$ cat config.mk
export PLATFORM = asap7
export DESIGN_NAME = even_par_gen_tx
export DESIGN_NICKNAME = d
export VERILOG_FILES = /design/src/rtl/even_par_gen_tx.sv
export SDC_FILE = /design/constraint.sdc
export NUM_CORES = 1
export LEC_CHECK = 0
export ABC_AREA = 1
export BUFFER_PORTS_ARGS = -buffer_cell BUFx2_ASAP7_75t_R
export CAP_MARGIN = 20
export CORE_ASPECT_RATIO = 1.2
export CORE_MARGIN = 1
export CORE_UTILIZATION = 50
export CORNER = TC
export CTS_CLUSTER_DIAMETER = 20
export DETAILED_ROUTE_END_ITERATION = 8
export PLACE_DENSITY = 0.71
export SETUP_SLACK_MARGIN = 2.0
export SKIP_LAST_GASP = 1
export SYNTH_ARGS = -nofsm -noshare
export SYNTH_HDL_FRONTEND = slang
export SYNTH_SLANG_ARGS = --single-unit
$ cat constraint.sdc
# times in ps, capacitances in fF
create_clock -name clk -period 340 [get_ports clk]
set_input_delay 17 -clock clk [delete_from_list [all_inputs] [get_ports clk]]
set_output_delay 17 -clock clk [all_outputs]
set_load 5 [all_outputs]
$ cat src/rtl/even_par_gen_tx.sv
// rtl/even_par_gen_tx.sv - serial transmitter framing a word as start, data LSB first, even parity, stop
module even_par_gen_tx #(
    parameter int DATA_W       = 4,
    parameter int CLKS_PER_BIT = 1
) (
    input  logic              clk,
    input  logic              rst_n,
    input  logic [DATA_W-1:0] data_in,
    input  logic              data_valid,
    output logic              data_ready,
    output logic              tx_serial,
    output logic              tx_busy,
    output logic              parity_out,
    output logic              frame_done
);

    localparam int TW = (CLKS_PER_BIT > 1) ? $clog2(CLKS_PER_BIT) : 1;
    localparam int IW = (DATA_W > 1) ? $clog2(DATA_W) : 1;
    localparam logic [TW-1:0] TIMER_LAST = TW'(CLKS_PER_BIT - 1);
    localparam logic [IW-1:0] IDX_LAST   = IW'(DATA_W - 1);

    localparam logic [2:0] S_IDLE   = 3'd0;
    localparam logic [2:0] S_START  = 3'd1;
    localparam logic [2:0] S_DATA   = 3'd2;
    localparam logic [2:0] S_PARITY = 3'd3;
    localparam logic [2:0] S_STOP   = 3'd4;

    logic [2:0]        state_q, state_d;
    logic [TW-1:0]     timer_q, timer_d;
    logic [IW-1:0]     idx_q, idx_d;
    logic [DATA_W-1:0] shift_q, shift_d;
    logic              parity_q, parity_d;
    logic              ready_q, ready_d;
    logic              tx_q, tx_d;
    logic              busy_q, busy_d;
    logic              done_q, done_d;
    logic              bit_end;

    assign bit_end = (timer_q == TIMER_LAST);

    always_comb begin
        state_d  = state_q;
        timer_d  = timer_q;
        idx_d    = idx_q;
        shift_d  = shift_q;
        parity_d = parity_q;
        done_d   = 1'b0;

        // The timer only runs inside a frame; every bit-end resets it for the next bit.
        if (state_q != S_IDLE) begin
            timer_d = bit_end ? '0 : timer_q + TW'(1);
        end

        case (state_q)
            S_IDLE: begin
                if (ready_q && data_valid) begin
                    state_d  = S_START;
                    shift_d  = data_in;
                    parity_d = ^data_in;
                    timer_d  = '0;
                    idx_d    = '0;
                end
            end
            S_START: begin
                if (bit_end) state_d = S_DATA;
            end
            S_DATA: begin
                if (bit_end) begin
                    if (idx_q == IDX_LAST) begin
                        state_d = S_PARITY;
                        idx_d   = '0;
                    end else begin
                        idx_d   = idx_q + IW'(1);
                        shift_d = shift_q >> 1;
                    end
                end
            end
            S_PARITY: begin
                if (bit_end) state_d = S_STOP;
            end
            S_STOP: begin
                if (bit_end) begin
                    state_d = S_IDLE;
                    done_d  = 1'b1;
                end
            end
            default: begin
                state_d = S_IDLE;
                timer_d = '0;
                idx_d   = '0;
            end
        endcase

        // Outputs are registered, so they are derived from the state being entered.
        ready_d = (state_d == S_IDLE);
        busy_d  = (state_d != S_IDLE);
        case (state_d)
            S_START:  tx_d = 1'b0;
            S_DATA:   tx_d = shift_d[0];
            S_PARITY: tx_d = parity_d;
            default:  tx_d = 1'b1;
        endcase
    end

    always_ff @(posedge clk or negedge rst_n) begin
        if (!rst_n) begin
            state_q  <= S_IDLE;
            timer_q  <= '0;
            idx_q    <= '0;
            shift_q  <= '0;
            parity_q <= 1'b0;
            ready_q  <= 1'b0;
            tx_q     <= 1'b1;
            busy_q   <= 1'b0;
            done_q   <= 1'b0;
        end else begin
            state_q  <= state_d;
            timer_q  <= timer_d;
            idx_q    <= idx_d;
            shift_q  <= shift_d;
            parity_q <= parity_d;
            ready_q  <= ready_d;
            tx_q     <= tx_d;
            busy_q   <= busy_d;
            done_q   <= done_d;
        end
    end

    assign data_ready = ready_q;
    assign tx_serial  = tx_q;
    assign tx_busy    = busy_q;
    assign parity_out = parity_q;
    assign frame_done = done_q;

endmodule

### Yosys cells after proc, flatten, opt, wreduce, memory -nomap -nowiden

Index checks and enable logic that the tools add are counted.

* logic and storage cells: 59
* flip-flop bits (word level): 15
* bits of input ports: 7

* add/sub/neg operators: 2
* equal/unequal tests: 11
* mux-type cells: 24
* bitwise logic cells: 1
* reduce and logical (&&, ||, !) cells: 11

Operators with widths (count)
* 3-bit 2-to-1 mux: 6
* 3-bit one-hot mux with 5 select lines: 1
* 3-bit by 2-bit equality test with 1-bit output, second input constant: 4
* 4-bit 2-to-1 mux: 3
* 4-bit one-hot mux with 2 select lines: 1
* 1-bit 2-to-1 mux: 7
* 3-bit by 1-bit equality test with 1-bit output, second input constant: 2
* 3-bit logical NOT: 2
* 2-bit 2-to-1 mux: 3
* 2-bit inequality test, second input constant: 3
* 2-bit one-hot mux with 3 select lines: 1
* 3-bit nonzero test: 2
* 4-bit AND reduction: 1
* 4-bit OR reduction: 1
* 4-bit XOR reduction: 1
* 3-bit equality test, second input constant: 1
* 1-bit one-hot mux with 3 select lines: 1
* 3-bit AND reduction: 1
* 3-bit OR reduction: 1
* 2-bit by 1-bit adder with 2-bit output, second input constant: 1
* 2-bit equality test, second input constant: 1
* 1-bit one-hot mux with 2 select lines: 1
* 2-bit nonzero test: 1
* 1-bit adder, second input constant: 1
* other kinds (2): 2

### Depth between registers and ports, before layout

Gate-level depths: netlist of run 1.

* depth in word-level cells: 6
* gate-level depth with buffers: 9
* depth with buffers taken out: 8

### Worst setup path before layout of run 1

Ideal clock, no wire load.

* kind: flip-flop to flip-flop
* start point: register ready_q, in the netlist data_ready
* end point: register idx_q[1]
* data required time: 318.9 ps
* slack: 114.3 ps
* stages on the path, launching flop included: 9
* arrival: 204.6 ps
* cells stage by stage: DFFASRHQNx1 INVx3 NAND2x2 INVx2 NOR2x1 AO21x2 NOR2x2 NAND2x2 NAND2x2

* cells in the longest elaborated chain, start to end: 3

RTL lines
* from (decl): line 33 `logic ready_q, ready_d;`
* from (signal assigned): line 122 `ready_q <= ready_d;`
* 1-bit logical AND: line 56 `if (ready_q && data_valid) begin`
* 2-bit inequality test (no line)
* 3-bit AND reduction (no line)
* to (signal assigned): line 119 `idx_q <= idx_d;`
* to (decl): line 30 `logic [IW-1:0] idx_q, idx_d;`

No other way between the ends.
A chain may end at the register's enable or synchronous reset.

### Worst setup path in the final report of run 1

* start point: register state_q[0]
* end point: register idx_q[1]

* cells in the longest elaborated chain, start to end: 4

RTL lines
* from (decl): line 28 `logic [2:0] state_q, state_d;`
* from (signal assigned): line 117 `state_q <= state_d;`
* 3-bit equality test (tied with other cells): line 54 `case (state_q)`
* 3-bit OR reduction (no line)
* 1-bit inverter (no line)
* 3-bit AND reduction (no line)

Parallel ways exist; a longest one is shown, timed or not.

==> impl_results.md, run 1 <==
* CP Data Required Time at 367 ps
* Class of the worst hold path: in -> async
* Nets at roughly 140
* Clock-pin slew on the worst setup and hold paths at 27 ps
* Synthesis-to-finish area growth at 17.41%
* Root buf cell: BUFx2
* CTS Buf Count at 3
* Worst VDD drop at 6.943 mV
* Ports at 12
* Final min period at 271.7 ps
* Row Count at 21
* Synthesized area at 15.08 um^2
* Hold Fails Final Rpt at 0
* DRC violations left at 0
* Synth Warn # at 1
* Core area at 28.17 um^2
* Area of the multi-input gates at 7.611 um^2
* Master of the slowest instance on the critical path: DFFASRHQNx1
* Slew Viols, Final at 0
* Setup crit start kind: register
* Post-synth cell types at 27
* First-pass GRT wire length at 364 um
* Final wirelength at 211 um
* Hold buffers post-CTS at 5
* Ant. Diodes at 0
* Wire per inst at 1.206 um
* FF-to-FF Start: state_q[0]
* RSZ-0062 raised after global routing: false
* Most frequent cells in the layout: BUFx2 (20), INVx1 (16), DFFASRHQNx1 (15), TIEHIx1 (15), AOI21x1 (9)
* Post-CTS resize count at 0
* CTS tree: built
* TNS Setup at 0 ps
* Slew headroom at 69.11%
* Status: finished, final reports clean
* Largest net degree at the start of global routing at 16
* Vias in the first global route at between 800 and 900
* Fmax at 3.681 GHz
* GRT overflow at 0
* Crit path max-delay family: simple AND/OR/NAND/NOR gates
* Clock Skew at 2.962 ps
* Die width at 7.012 um
* CP Data Arrival Time at 298 ps
* Worst path bufs/invs at 0
* WS Path Type: reg -> reg
* Detailed Routing Iterations Pass 1 at 2
* Worst-margin pin slew at 98.83 ps
* Final period util at roughly four fifths
* PortBufs at 11
* Vias at 894
* Sink Count at 15
* Critical path's largest stage delay at 101 ps
* CP max FO at 7
* Register bit count reported by yosys at 15
* Post-DP Area at 17.04 um^2
* Commonest non-fill, non-tap cell in the layout: BUFx2
* Main synth FF type: DFFASRHQNx1
* Crit path launch: state_q[0]
* Die ar. at 56.19 um^2
* Chip height at roughly 8 um
* Minimum hold slack at 5.998 ps
* Register area at 5.686 um^2
* ANT nets after route at 0
* Total GRT Usage at 5.106%
* PwrDens at 18,290 nW/um^2
* Longest Clk Path Bufs at 2
* Crit-path most repeated cell: NAND2x2
* Register area share after synthesis at 37.72%
* Initial DRC Count at 26
* Fillers at 162
* Final Cell Area at 17.70 um^2
* Max-cap viol count at 0
* Layout cell share with drive strength beyond 1 at 36.09%
* CP Capture Type: register
* Mapped Cells at 103
* Syn_area_per_cell at 0.1464 um^2
* Vias per Instance at 5.109
* Static Leak at 0.01101 uW
* Final setup vio count at 0
* Starting Density at 53.52%
* Worst-Skew Late Latency at ~43 ps
* Post-synth ARST share at 100.0%
* Crit-path cells: NAND2x2 -> NOR2x2 -> AO21x2 -> NOR2x2 -> NAND2x2 -> NAND2x2
* Routability cong. at ~0.50
* H-tree depth at 1
* Dpl hpwl at around 180 um
* Post-CTS setup buffers at 0
## sequential cells by signal (all words and copies together), names as in the netlist
signal      count
tx_serial       1
idx_q           2
state_q         3
parity_out      1
frame_done      1
tx_busy         1
shift_q         4
timer_q         1
data_ready      1
## worst reg2reg max path, stage by stage (launching register included)
cell and delay [ps]:
DFFASRHQNx1 101, NAND2x2 37, NOR2x2 30, AO21x2 46, NOR2x2 19, NAND2x2 12
NAND2x2 10
## synthesized netlist by cell type, types with 3 or more instances
| library cell | count | area [um^2] |
|---|---|---|
| NAND2x1 | 7 | 0.6124 |
| INVx1 | 16 | 0.6998 |
| NAND2x2 | 6 | 0.8748 |
| AOI21x1 | 9 | 1.050 |
| NOR2x1 | 7 | 0.6124 |
| XOR2x2 | 3 | 0.4811 |
| AND2x2 | 3 | 0.2624 |
| DFFASRHQNx1 | 15 | 5.686 |
| OAI21x1 | 7 | 0.8165 |
| AND3x1 | 3 | 0.2624 |
| NOR2x2 | 5 | 0.7290 |
| INVx3 | 3 | 0.2187 |
## final cells by class
class                      instances  share of cell area, %
clock buffer                       4                  1.647
inverter                          21                  6.013
multi-input combinational         62                  43.00
sequential                        15                  32.13
tap                               42                  6.919
tie                               15                  3.707
timing repair buffer              16                  6.590
## layer usage
layer  up-vias  wire length, um  track usage (%)
M7           -                0                0
M6           0                0                0
M5           0                7            2.329
M4           9               15            2.056
M3          37              111            10.53
M2         494               77            10.07
M1         354                -                -
## power breakdown
group	switching, uW	total, uW	leakage (uW)	internal, uW
logic	124	195	0.00828	70.4
registers	24.0	100	0.00245	76.3
clock network	16.5	28.5	0.000273	12.0
## final timing paths
path	slack, ps	cells after the start	to
min in group clk	10	4	shift_q[1]
setup / recovery	68	6	idx_q[1]
hold / removal	6	3	timer_q
max in group asynchronous	292	3	tx_serial
hold reg to reg	65	3	shift_q[2]
setup reg to reg	68	6	idx_q[1]
## through the flow
step           total power [uW]  worst slack, ps  instances  utilization [%]
2_1_floorplan             287.4            114.3        117                -
3_3_place_gp              295.3            76.55        166            60.51
3_5_place_dp              297.4            71.41        166            60.51
4_1_cts                   326.4            68.28        175            62.84
5_1_grt                   337.4            59.51        175            62.84
6_report                  323.7            68.32        175            62.84
## cells by family (layout without fill, tap and decap cells)
logic type / count (synthesis) / after routing / share of synthesized area (%)
AOI/OAI and AO/OA: 19 / 19 / 14.31
xor gates and xnor gates: 4 / 4 / 4.255
DFF: 15 / 15 / 37.72
other: 1 / 15 / 0.2901
buffers and inverters: 25 / 41 / 11.51
and+or+nand+nor: 39 / 39 / 31.91
No activity file was read; power rests on OpenSTA's default activity.
==> run 2, diff against run 1 <==
ABC_AREA = 0   (was 1)
PLACE_DENSITY = 0.74   (was 0.71)
clock period = 241 ps   (was 340 ps; I/O delays follow)
==> run 2 against run 1 <==
  * Core utilization is 7.5 points higher
  * Global-route usage is 1.4 points higher
  * Clock-buffer cell count stayed put
  * Largest power group unchanged
==> impl_results.md, run 2 <==
* Status: finished, final reports clean
* Sink Count at 15 (unchanged)
* Clock Skew at 3.142 ps (+0.1804 ps)
* Mapped Cells at 90 (-13%)
* Vias in the first global route at 931 (+10%)
* GRT overflow at 0 (unchanged)
* Final wirelength at 255 um (+21%)
* Ports at 12 (unchanged)
* Die width at 6.671 um (-4.9%)
* Commonest cells post-synth: DFFASRHQNx1 (15), INVx1 (14), OA21x2 (7), NAND2x1 (6)
* Ant. Diodes at 0 (unchanged)
* CP Capture Type: register
* Leading area contributor after synthesis: DFFASRHQNx1
* Register bit count reported by yosys at 15 (unchanged)
* Hold Fails Final Rpt at 0 (unchanged)
* Final setup margin at 6.635 ps (-61.68 ps)
* Static Leak at 0.01242 uW (+13%)
* Setup crit start kind: register
* Initial DRC Count at 19 (-27%)
* Highest Signal Layer: M5
* CP Data Arrival Time at 264 ps (-35 ps)
* Detailed Routing Iterations Pass 1 at 3 (+1)
* Pre-CTS setup slack at -1.988 ps (-73.40 ps)
* Root buf cell: BUFx2
* Nets at 144 (+2.1%)
* Synth Warn # at 1 (unchanged)
* Final setup vio count at 0 (unchanged)
* Final core utilization at 70.35% (+7.5 points)
* Dpl hpwl at 190.2 um (+8.6%)
* ANT nets after route at 0 (unchanged)
* Worst-margin pin slew at 68.23 ps (-30.60 ps)
* Most common cell in the netlist: DFFASRHQNx1
* PwrDens at 29,380 nW/um^2 (+61%)
* Synthesis-to-finish area growth at 34.74%
* Die ar. at 50.73 um^2 (-9.7%)
* Max-cap viol count at 0 (unchanged)
* Comb pwr share at 66.5% (+6.3 points)
* Vias per Instance at 5.523 (+8.1%)
* Largest register FFs at 4 (unchanged)
* Slew Viols, Final at 0 (unchanged)
* Synthesized area at 13.09 um^2 (-13%)
* Wire per inst at 1.449 um (+20%)
* First-pass GRT wire length at 403 um (+11%)
* Syn_area_per_cell at 0.1455 um^2 (-0.61%)
* Worst reg2reg path depth at 7 (+1)
* Worst VDD drop at 11.11 mV (+60%)
* Largest net degree at the start of global routing at 16 (unchanged)
* Final min period at 234.4 ps (-37.32 ps)
* Commonest non-fill, non-tap cell in the layout: BUFx2
* WS Path Type: reg -> reg
* Post-DP Area at 16.42 um^2 (-3.7%)
* M2 wire length at 93 um (+21%)
* Post-synth ARST share at 100.0% (unchanged)
* Main synth FF type: DFFASRHQNx1
* Class of the worst hold path: in -> async
* Flop pwr share at 25.9% (-5.1 points)
* Post-synth cell types at 31 (+15%)
* Fmax at 4.267 GHz (+16%)
* M4 WL post-DR at 18 um (+20%)
* Total GRT Usage at 6.461% (+1.4 points)
* Longest Clk Path Bufs at 2 (unchanged)
* Starting Density at 52.21% (-1.3 points)
* Most frequent cells in the layout: BUFx2 (19), DFFASRHQNx1 (15), TIEHIx1 (15), BUFx3 (14), INVx1 (11)
* Core area at 25.08 um^2 (-11%)
* Switch share at 40.51% (-10 points)
* Largest regs: shift_q x4, state_q x3, idx_q x2
* Share of Yosys cell area claimed by the top area cell type at 43.43% (+5.7 points)
* Vias at 972 (+8.7%)
* H-tree depth at 1 (unchanged)
* Switching Power at 210.0 uW (+27%)
* Routability cong. at 0.4928 (-0.67%)
* Cell Int Power at 308.4 uW (+94%)
* Chip height at 7.605 um (-5.1%)
* Register area share after synthesis at 43.43% (+5.7 points)
* Final period util at 97.25% (+17 points)
* CP Data Required Time at 271 ps (-96 ps)
* DRC violations left at 0 (unchanged)
* M3 wire length at 137 um (+23%)
* CTS tree: built
* Top reg by flops: shift_q
* Slew headroom at 78.68% (+9.6 points)
* Clock power share at 7.6% (-1.2 points)
* Synth area leaders: DFFASRHQNx1 (43%), OA21x2 (5.5%), INVx1 (4.7%)
* RSZ-0062 raised after global routing: true
* Row Count at 20 (-4.8%)
* PortBufs at 11 (unchanged)
* Clock-pin slew on the worst setup and hold paths at 26 ps (about the same)
* Layout cell share with drive strength beyond 1 at 45.59% (+9.5 points)
* CTS Buf Count at 3 (unchanged)
* Final Cell Area at 17.64 um^2 (-0.33%)
* Worst-Skew Late Latency at 43 ps (about the same)
* CP max FO at 4 (-3)
## run 2: changes by cell type in the layout (fill, tap and decap cells not counted), sizes merged, moves of 3 or more
cell | before | now
AND4 | 0 | 3
NAND3 | 4 | 1
OAI21 | 7 | 2
INV | 21 | 15
AND2 | 4 | 1
BUF | 20 | 37
NAND2 | 13 | 8
OA21 | 1 | 7
AO32 | 0 | 3
AOI21 | 9 | 1
NOR2 | 12 | 2
## run 2: power groups by stage
stage | sequential (uW) | combinational [uW] | clock, uW
after global routing | 136 | 360 | 43.0
after floorplan | 138 | 243 | 0
after detailed placement | 140 | 312 | 0
after CTS | 134 | 326 | 40.5
after global placement | 139 | 308 | 0
final | 134 | 345 | 39.4
## run 2: worst paths after layout
path / start / endpoint / slack, ps
setup / recovery: state_q[1] / tx_serial / 7
hold / removal: rst_n / parity_out / 3
setup reg to reg: state_q[1] / tx_serial / 7
hold reg to reg: shift_q[3] / shift_q[3] / 68
max in group asynchronous: rst_n / tx_serial / 196
min in group clk: data_in[3] / shift_q[3] / 8
## run 2: cell type report
type                    instances  area (um^2)
multi-input cells              54        6.226
tie cells                      15       0.6561
clock buffers                   4       0.2916
fillers                       145        7.436
well taps                      40        1.166
flip-flops and latches         15        5.686
inverters                      15       0.7144
repair buffers                 33        2.901
## run 2: per-stage QoR
step	instances	TNS, ps	power, uW	hold slack [ps]
3_5_place_dp	163	-3.899	451.6	21.88
3_3_place_gp	163	0	446.9	21.69
6_report	176	0	518.4	2.920
4_1_cts	172	0	500.2	0.2384
2_1_floorplan	104	0	381.0	-14.62
5_1_grt	176	0	538.6	1.671
## run 2: kinds of logic after synthesis
logic type / count (synthesis) / share of synthesized area (%)
AND/OR/NAND/NOR: 28 / 21.83
AO/OA/AOI/OAI: 23 / 21.16
buffers and inverters: 20 / 9.577
flip-flops: 15 / 43.43
XOR/XNOR: 3 / 3.675
other: 1 / 0.3341
## run 2: layer usage
metal | GRT usage, % | up-vias
M7 | 0 | -
M6 | 0 | 0
M5 | 2.736 | 0
M4 | 1.714 | 6
M3 | 14.13 | 40
M2 | 12.82 | 543
M1 | - | 383
## run 2: critical path, stage by stage (launching register included)
cell	delay, ps
DFFASRHQNx1	65
BUFx3	28
BUFx6f	18
OA21x2	16
OR3x1	33
INVx2	11
AO22x1	21
OA31x2	27
## run 2: repair_timing
| item | in CTS | in global routing |
|---|---|---|
| hold endpoints to repair | 16 | 1 |
| setup endpoints to repair | 3 | 2 |
| resized for setup | 1 | 4 |
| hold buffers | 3 | 1 |
| cloned | 0 | 0 |
| setup buffers | 2 | 3 |
| pin swaps | 0 | 3 |
==> run 3, diff against run 2 <==
CELL_PAD_IN_SITES_DETAIL_PLACEMENT = 0   (was default)
CELL_PAD_IN_SITES_GLOBAL_PLACEMENT = 1   (was default)
CORE_UTILIZATION = 41   (was 50)
PLACE_DENSITY = 0.75   (was 0.74)
==> run 3 against run 2 <==
  * Worst hold slack got worse by 2.5 ps
  * Core utilization shrank 13 points
  * Critical path depth down 2
  * Power shrank 3.0%
  * Cell count is 0.57% higher
  * Design area shrank 0.99%
  * Clock power is 2% higher
  * Critical path type unchanged
  * Critical endpoint unchanged
==> impl_results.md, run 3 (synthesized netlist as in run 2, its figures left out) <==
* Final period util at 96.86% (-0.39 points)
* Final Cell Area at 17.47 um^2 (-0.99%)
* Hold Fails Final Rpt at 0 (unchanged)
* Worst reg2reg path depth at 5 (-2)
* Die ar. at 58.62 um^2 (+16%)
* Vias in the first global route at 911 (-2.1%)
* DRC violations left at 0 (unchanged)
* Static Leak at 0.01189 uW (-4.3%)
* WS Path Type: reg -> reg
* M2 wire length at 92 um (-1.1%)
* Wire per inst at 1.322 um (-8.8%)
* Detailed Routing Iterations Pass 1 at 2 (-1)
* Commonest non-fill, non-tap cell in the layout: BUFx2
* Clock Skew at 3.032 ps (-0.1101 ps)
* M3 wire length at 119 um (-13%)
* Core area at 30.47 um^2 (+22%)
* Setup crit start kind: register
* Largest register FFs at 4 (unchanged)
* Most frequent cells in the layout: BUFx2 (19), DFFASRHQNx1 (15), TIEHIx1 (15), INVx1 (13), BUFx3 (13)
* FF-to-FF Start: idx_q[0]
* Worst-margin pin slew at 67.66 ps (-0.5687 ps)
* Ant. Diodes at 0 (unchanged)
* CP Capture Type: register
* Sink Count at 15 (unchanged)
* M4 WL post-DR at 15 um (-17%)
* Root buf cell: BUFx2
* Initial DRC Count at 9 (-10)
* CP Data Required Time at 268 ps (-2 ps)
* CP Data Arrival Time at 261 ps (-3 ps)
* Final setup vio count at 0 (unchanged)
* Final min period at 233.4 ps (-0.9347 ps)
* Vias at 941 (-3.2%)
* Die width at 7.158 um (+7.3%)
* PwrDens at 28,790 nW/um^2 (-2.0%)
* PortBufs at 11 (unchanged)
* Nets at 141 (-2.1%)
* ANT nets after route at 0 (unchanged)
* CTS Buf Count at 3 (unchanged)
* RSZ-0062 raised after global routing: true
* Row Count at 22 (+10%)
* First-pass GRT wire length at 398 um (-1.2%)
* CTS tree: built
* Vias per Instance at 5.316 (-3.7%)
* Worst reg2reg setup slack at 8 ps (about the same)
* Largest net degree at the start of global routing at 16 (unchanged)
* Fmax at 4.284 GHz (+0.40%)
* Worst VDD drop at 13.57 mV (+22%)
* Routability cong. at 0.4833 (-1.9%)
* Slew Viols, Final at 0 (unchanged)
* Class of the worst hold path: in -> async
* Starting Density at 42.97% (-9.2 points)
* Final wirelength at 234 um (-8.2%)
* H-tree depth at 1 (unchanged)
* GRT overflow at 0 (unchanged)
* Final core utilization at 57.32% (-13 points)
* Chip height at 8.190 um (+7.7%)
* Longest Clk Path Bufs at 2 (unchanged)
* Slew headroom at 78.86% (+0.18 points)
* Post-DP Area at 16.39 um^2 (-0.18%)
* Clock-pin slew on the worst setup and hold paths at 27 ps (about the same)
* Synthesis-to-finish area growth at 33.41%
* RR Endpoint: tx_serial
* TNS Setup at 0 ps (unchanged)
* Max-cap viol count at 0 (unchanged)
* Top reg by flops: shift_q
* Dpl hpwl at 185.5 um (-2.5%)
* Layout cell share with drive strength beyond 1 at 43.61% (-2.0 points)
* Largest regs: shift_q x4, state_q x3, idx_q x2
* Pre-CTS setup slack at 1.756 ps (+3.744 ps)
* Status: finished, final reports clean
* Highest Signal Layer: M5
* Total GRT Usage at 5.291% (-1.2 points)
* Final setup margin at 7.570 ps (+0.9347 ps)
* CP max FO at 4 (unchanged)
* Worst-Skew Late Latency at 43 ps (about the same)
* Ports at 12 (unchanged)
==> run 3: changes by cell type in the layout (fill, tap and decap cells not counted), sizes merged <==
cell and delta:
BUF -3
==> run 3: final cells by class <==
| type | count | area, um^2 |
|---|---|---|
| fill | 167 | 13.01 |
| multi-input combinational | 54 | 6.342 |
| sequential | 15 | 5.686 |
| timing repair buffer | 30 | 2.522 |
| tap | 44 | 1.283 |
| inverter | 15 | 0.6853 |
| tie | 15 | 0.6561 |
| clock buffer | 4 | 0.2916 |
==> run 3: worst max-delay path, cell delays in order, from the launching register on <==
cell	delay [ps]
DFFASRHQNx1	69
OR2x2	35
OR4x1	38
AO21x1	29
NAND2x2	19
OA31x2	28
==> run 3: metal layers <==
| metal | GRT usage, % | vias to the layer above |
|---|---|---|
| M5 | 1.933 | 0 |
| M1 | - | 377 |
| M3 | 10.76 | 41 |
| M7 | 0 | - |
| M2 | 11.59 | 516 |
| M6 | 0 | 0 |
| M4 | 1.506 | 7 |
==> run 3: worst max path at each step <==
stage	start	end	cells after the start
after floorplan	idx_q[0]	tx_serial	5
after global placement	state_q[1]	tx_serial	6
after detailed placement	state_q[1]	tx_serial	6
after CTS	state_q[1]	tx_serial	6
after global routing	state_q[1]	idx_q[1]	7
final	idx_q[0]	tx_serial	5
==> run 3: repair_timing <==
item	in CTS	in global routing
hold buffers	4	0
hold endpoints to repair	17	0
resized for setup	1	3
setup buffers	1	2
endpoints found under the setup margin	1	2
pin swaps	0	5
==> run 3: metrics by stage <==
step	hold WS, ps	cells	total power (uW)
after floorplan	-14.62	104	381.0
after CTS	1.142	175	491.0
after global routing	0.8874	177	523.0
after detailed placement	22.25	166	445.3
final	0.4138	177	502.9
after global placement	21.85	166	442.0
==> run 3: report_power, final <==
group	switching, uW	internal (uW)	total (uW)
registers	18.9	115	134
clock network	23.1	16.9	40.0
logic	164	165	329
total	206	297	503
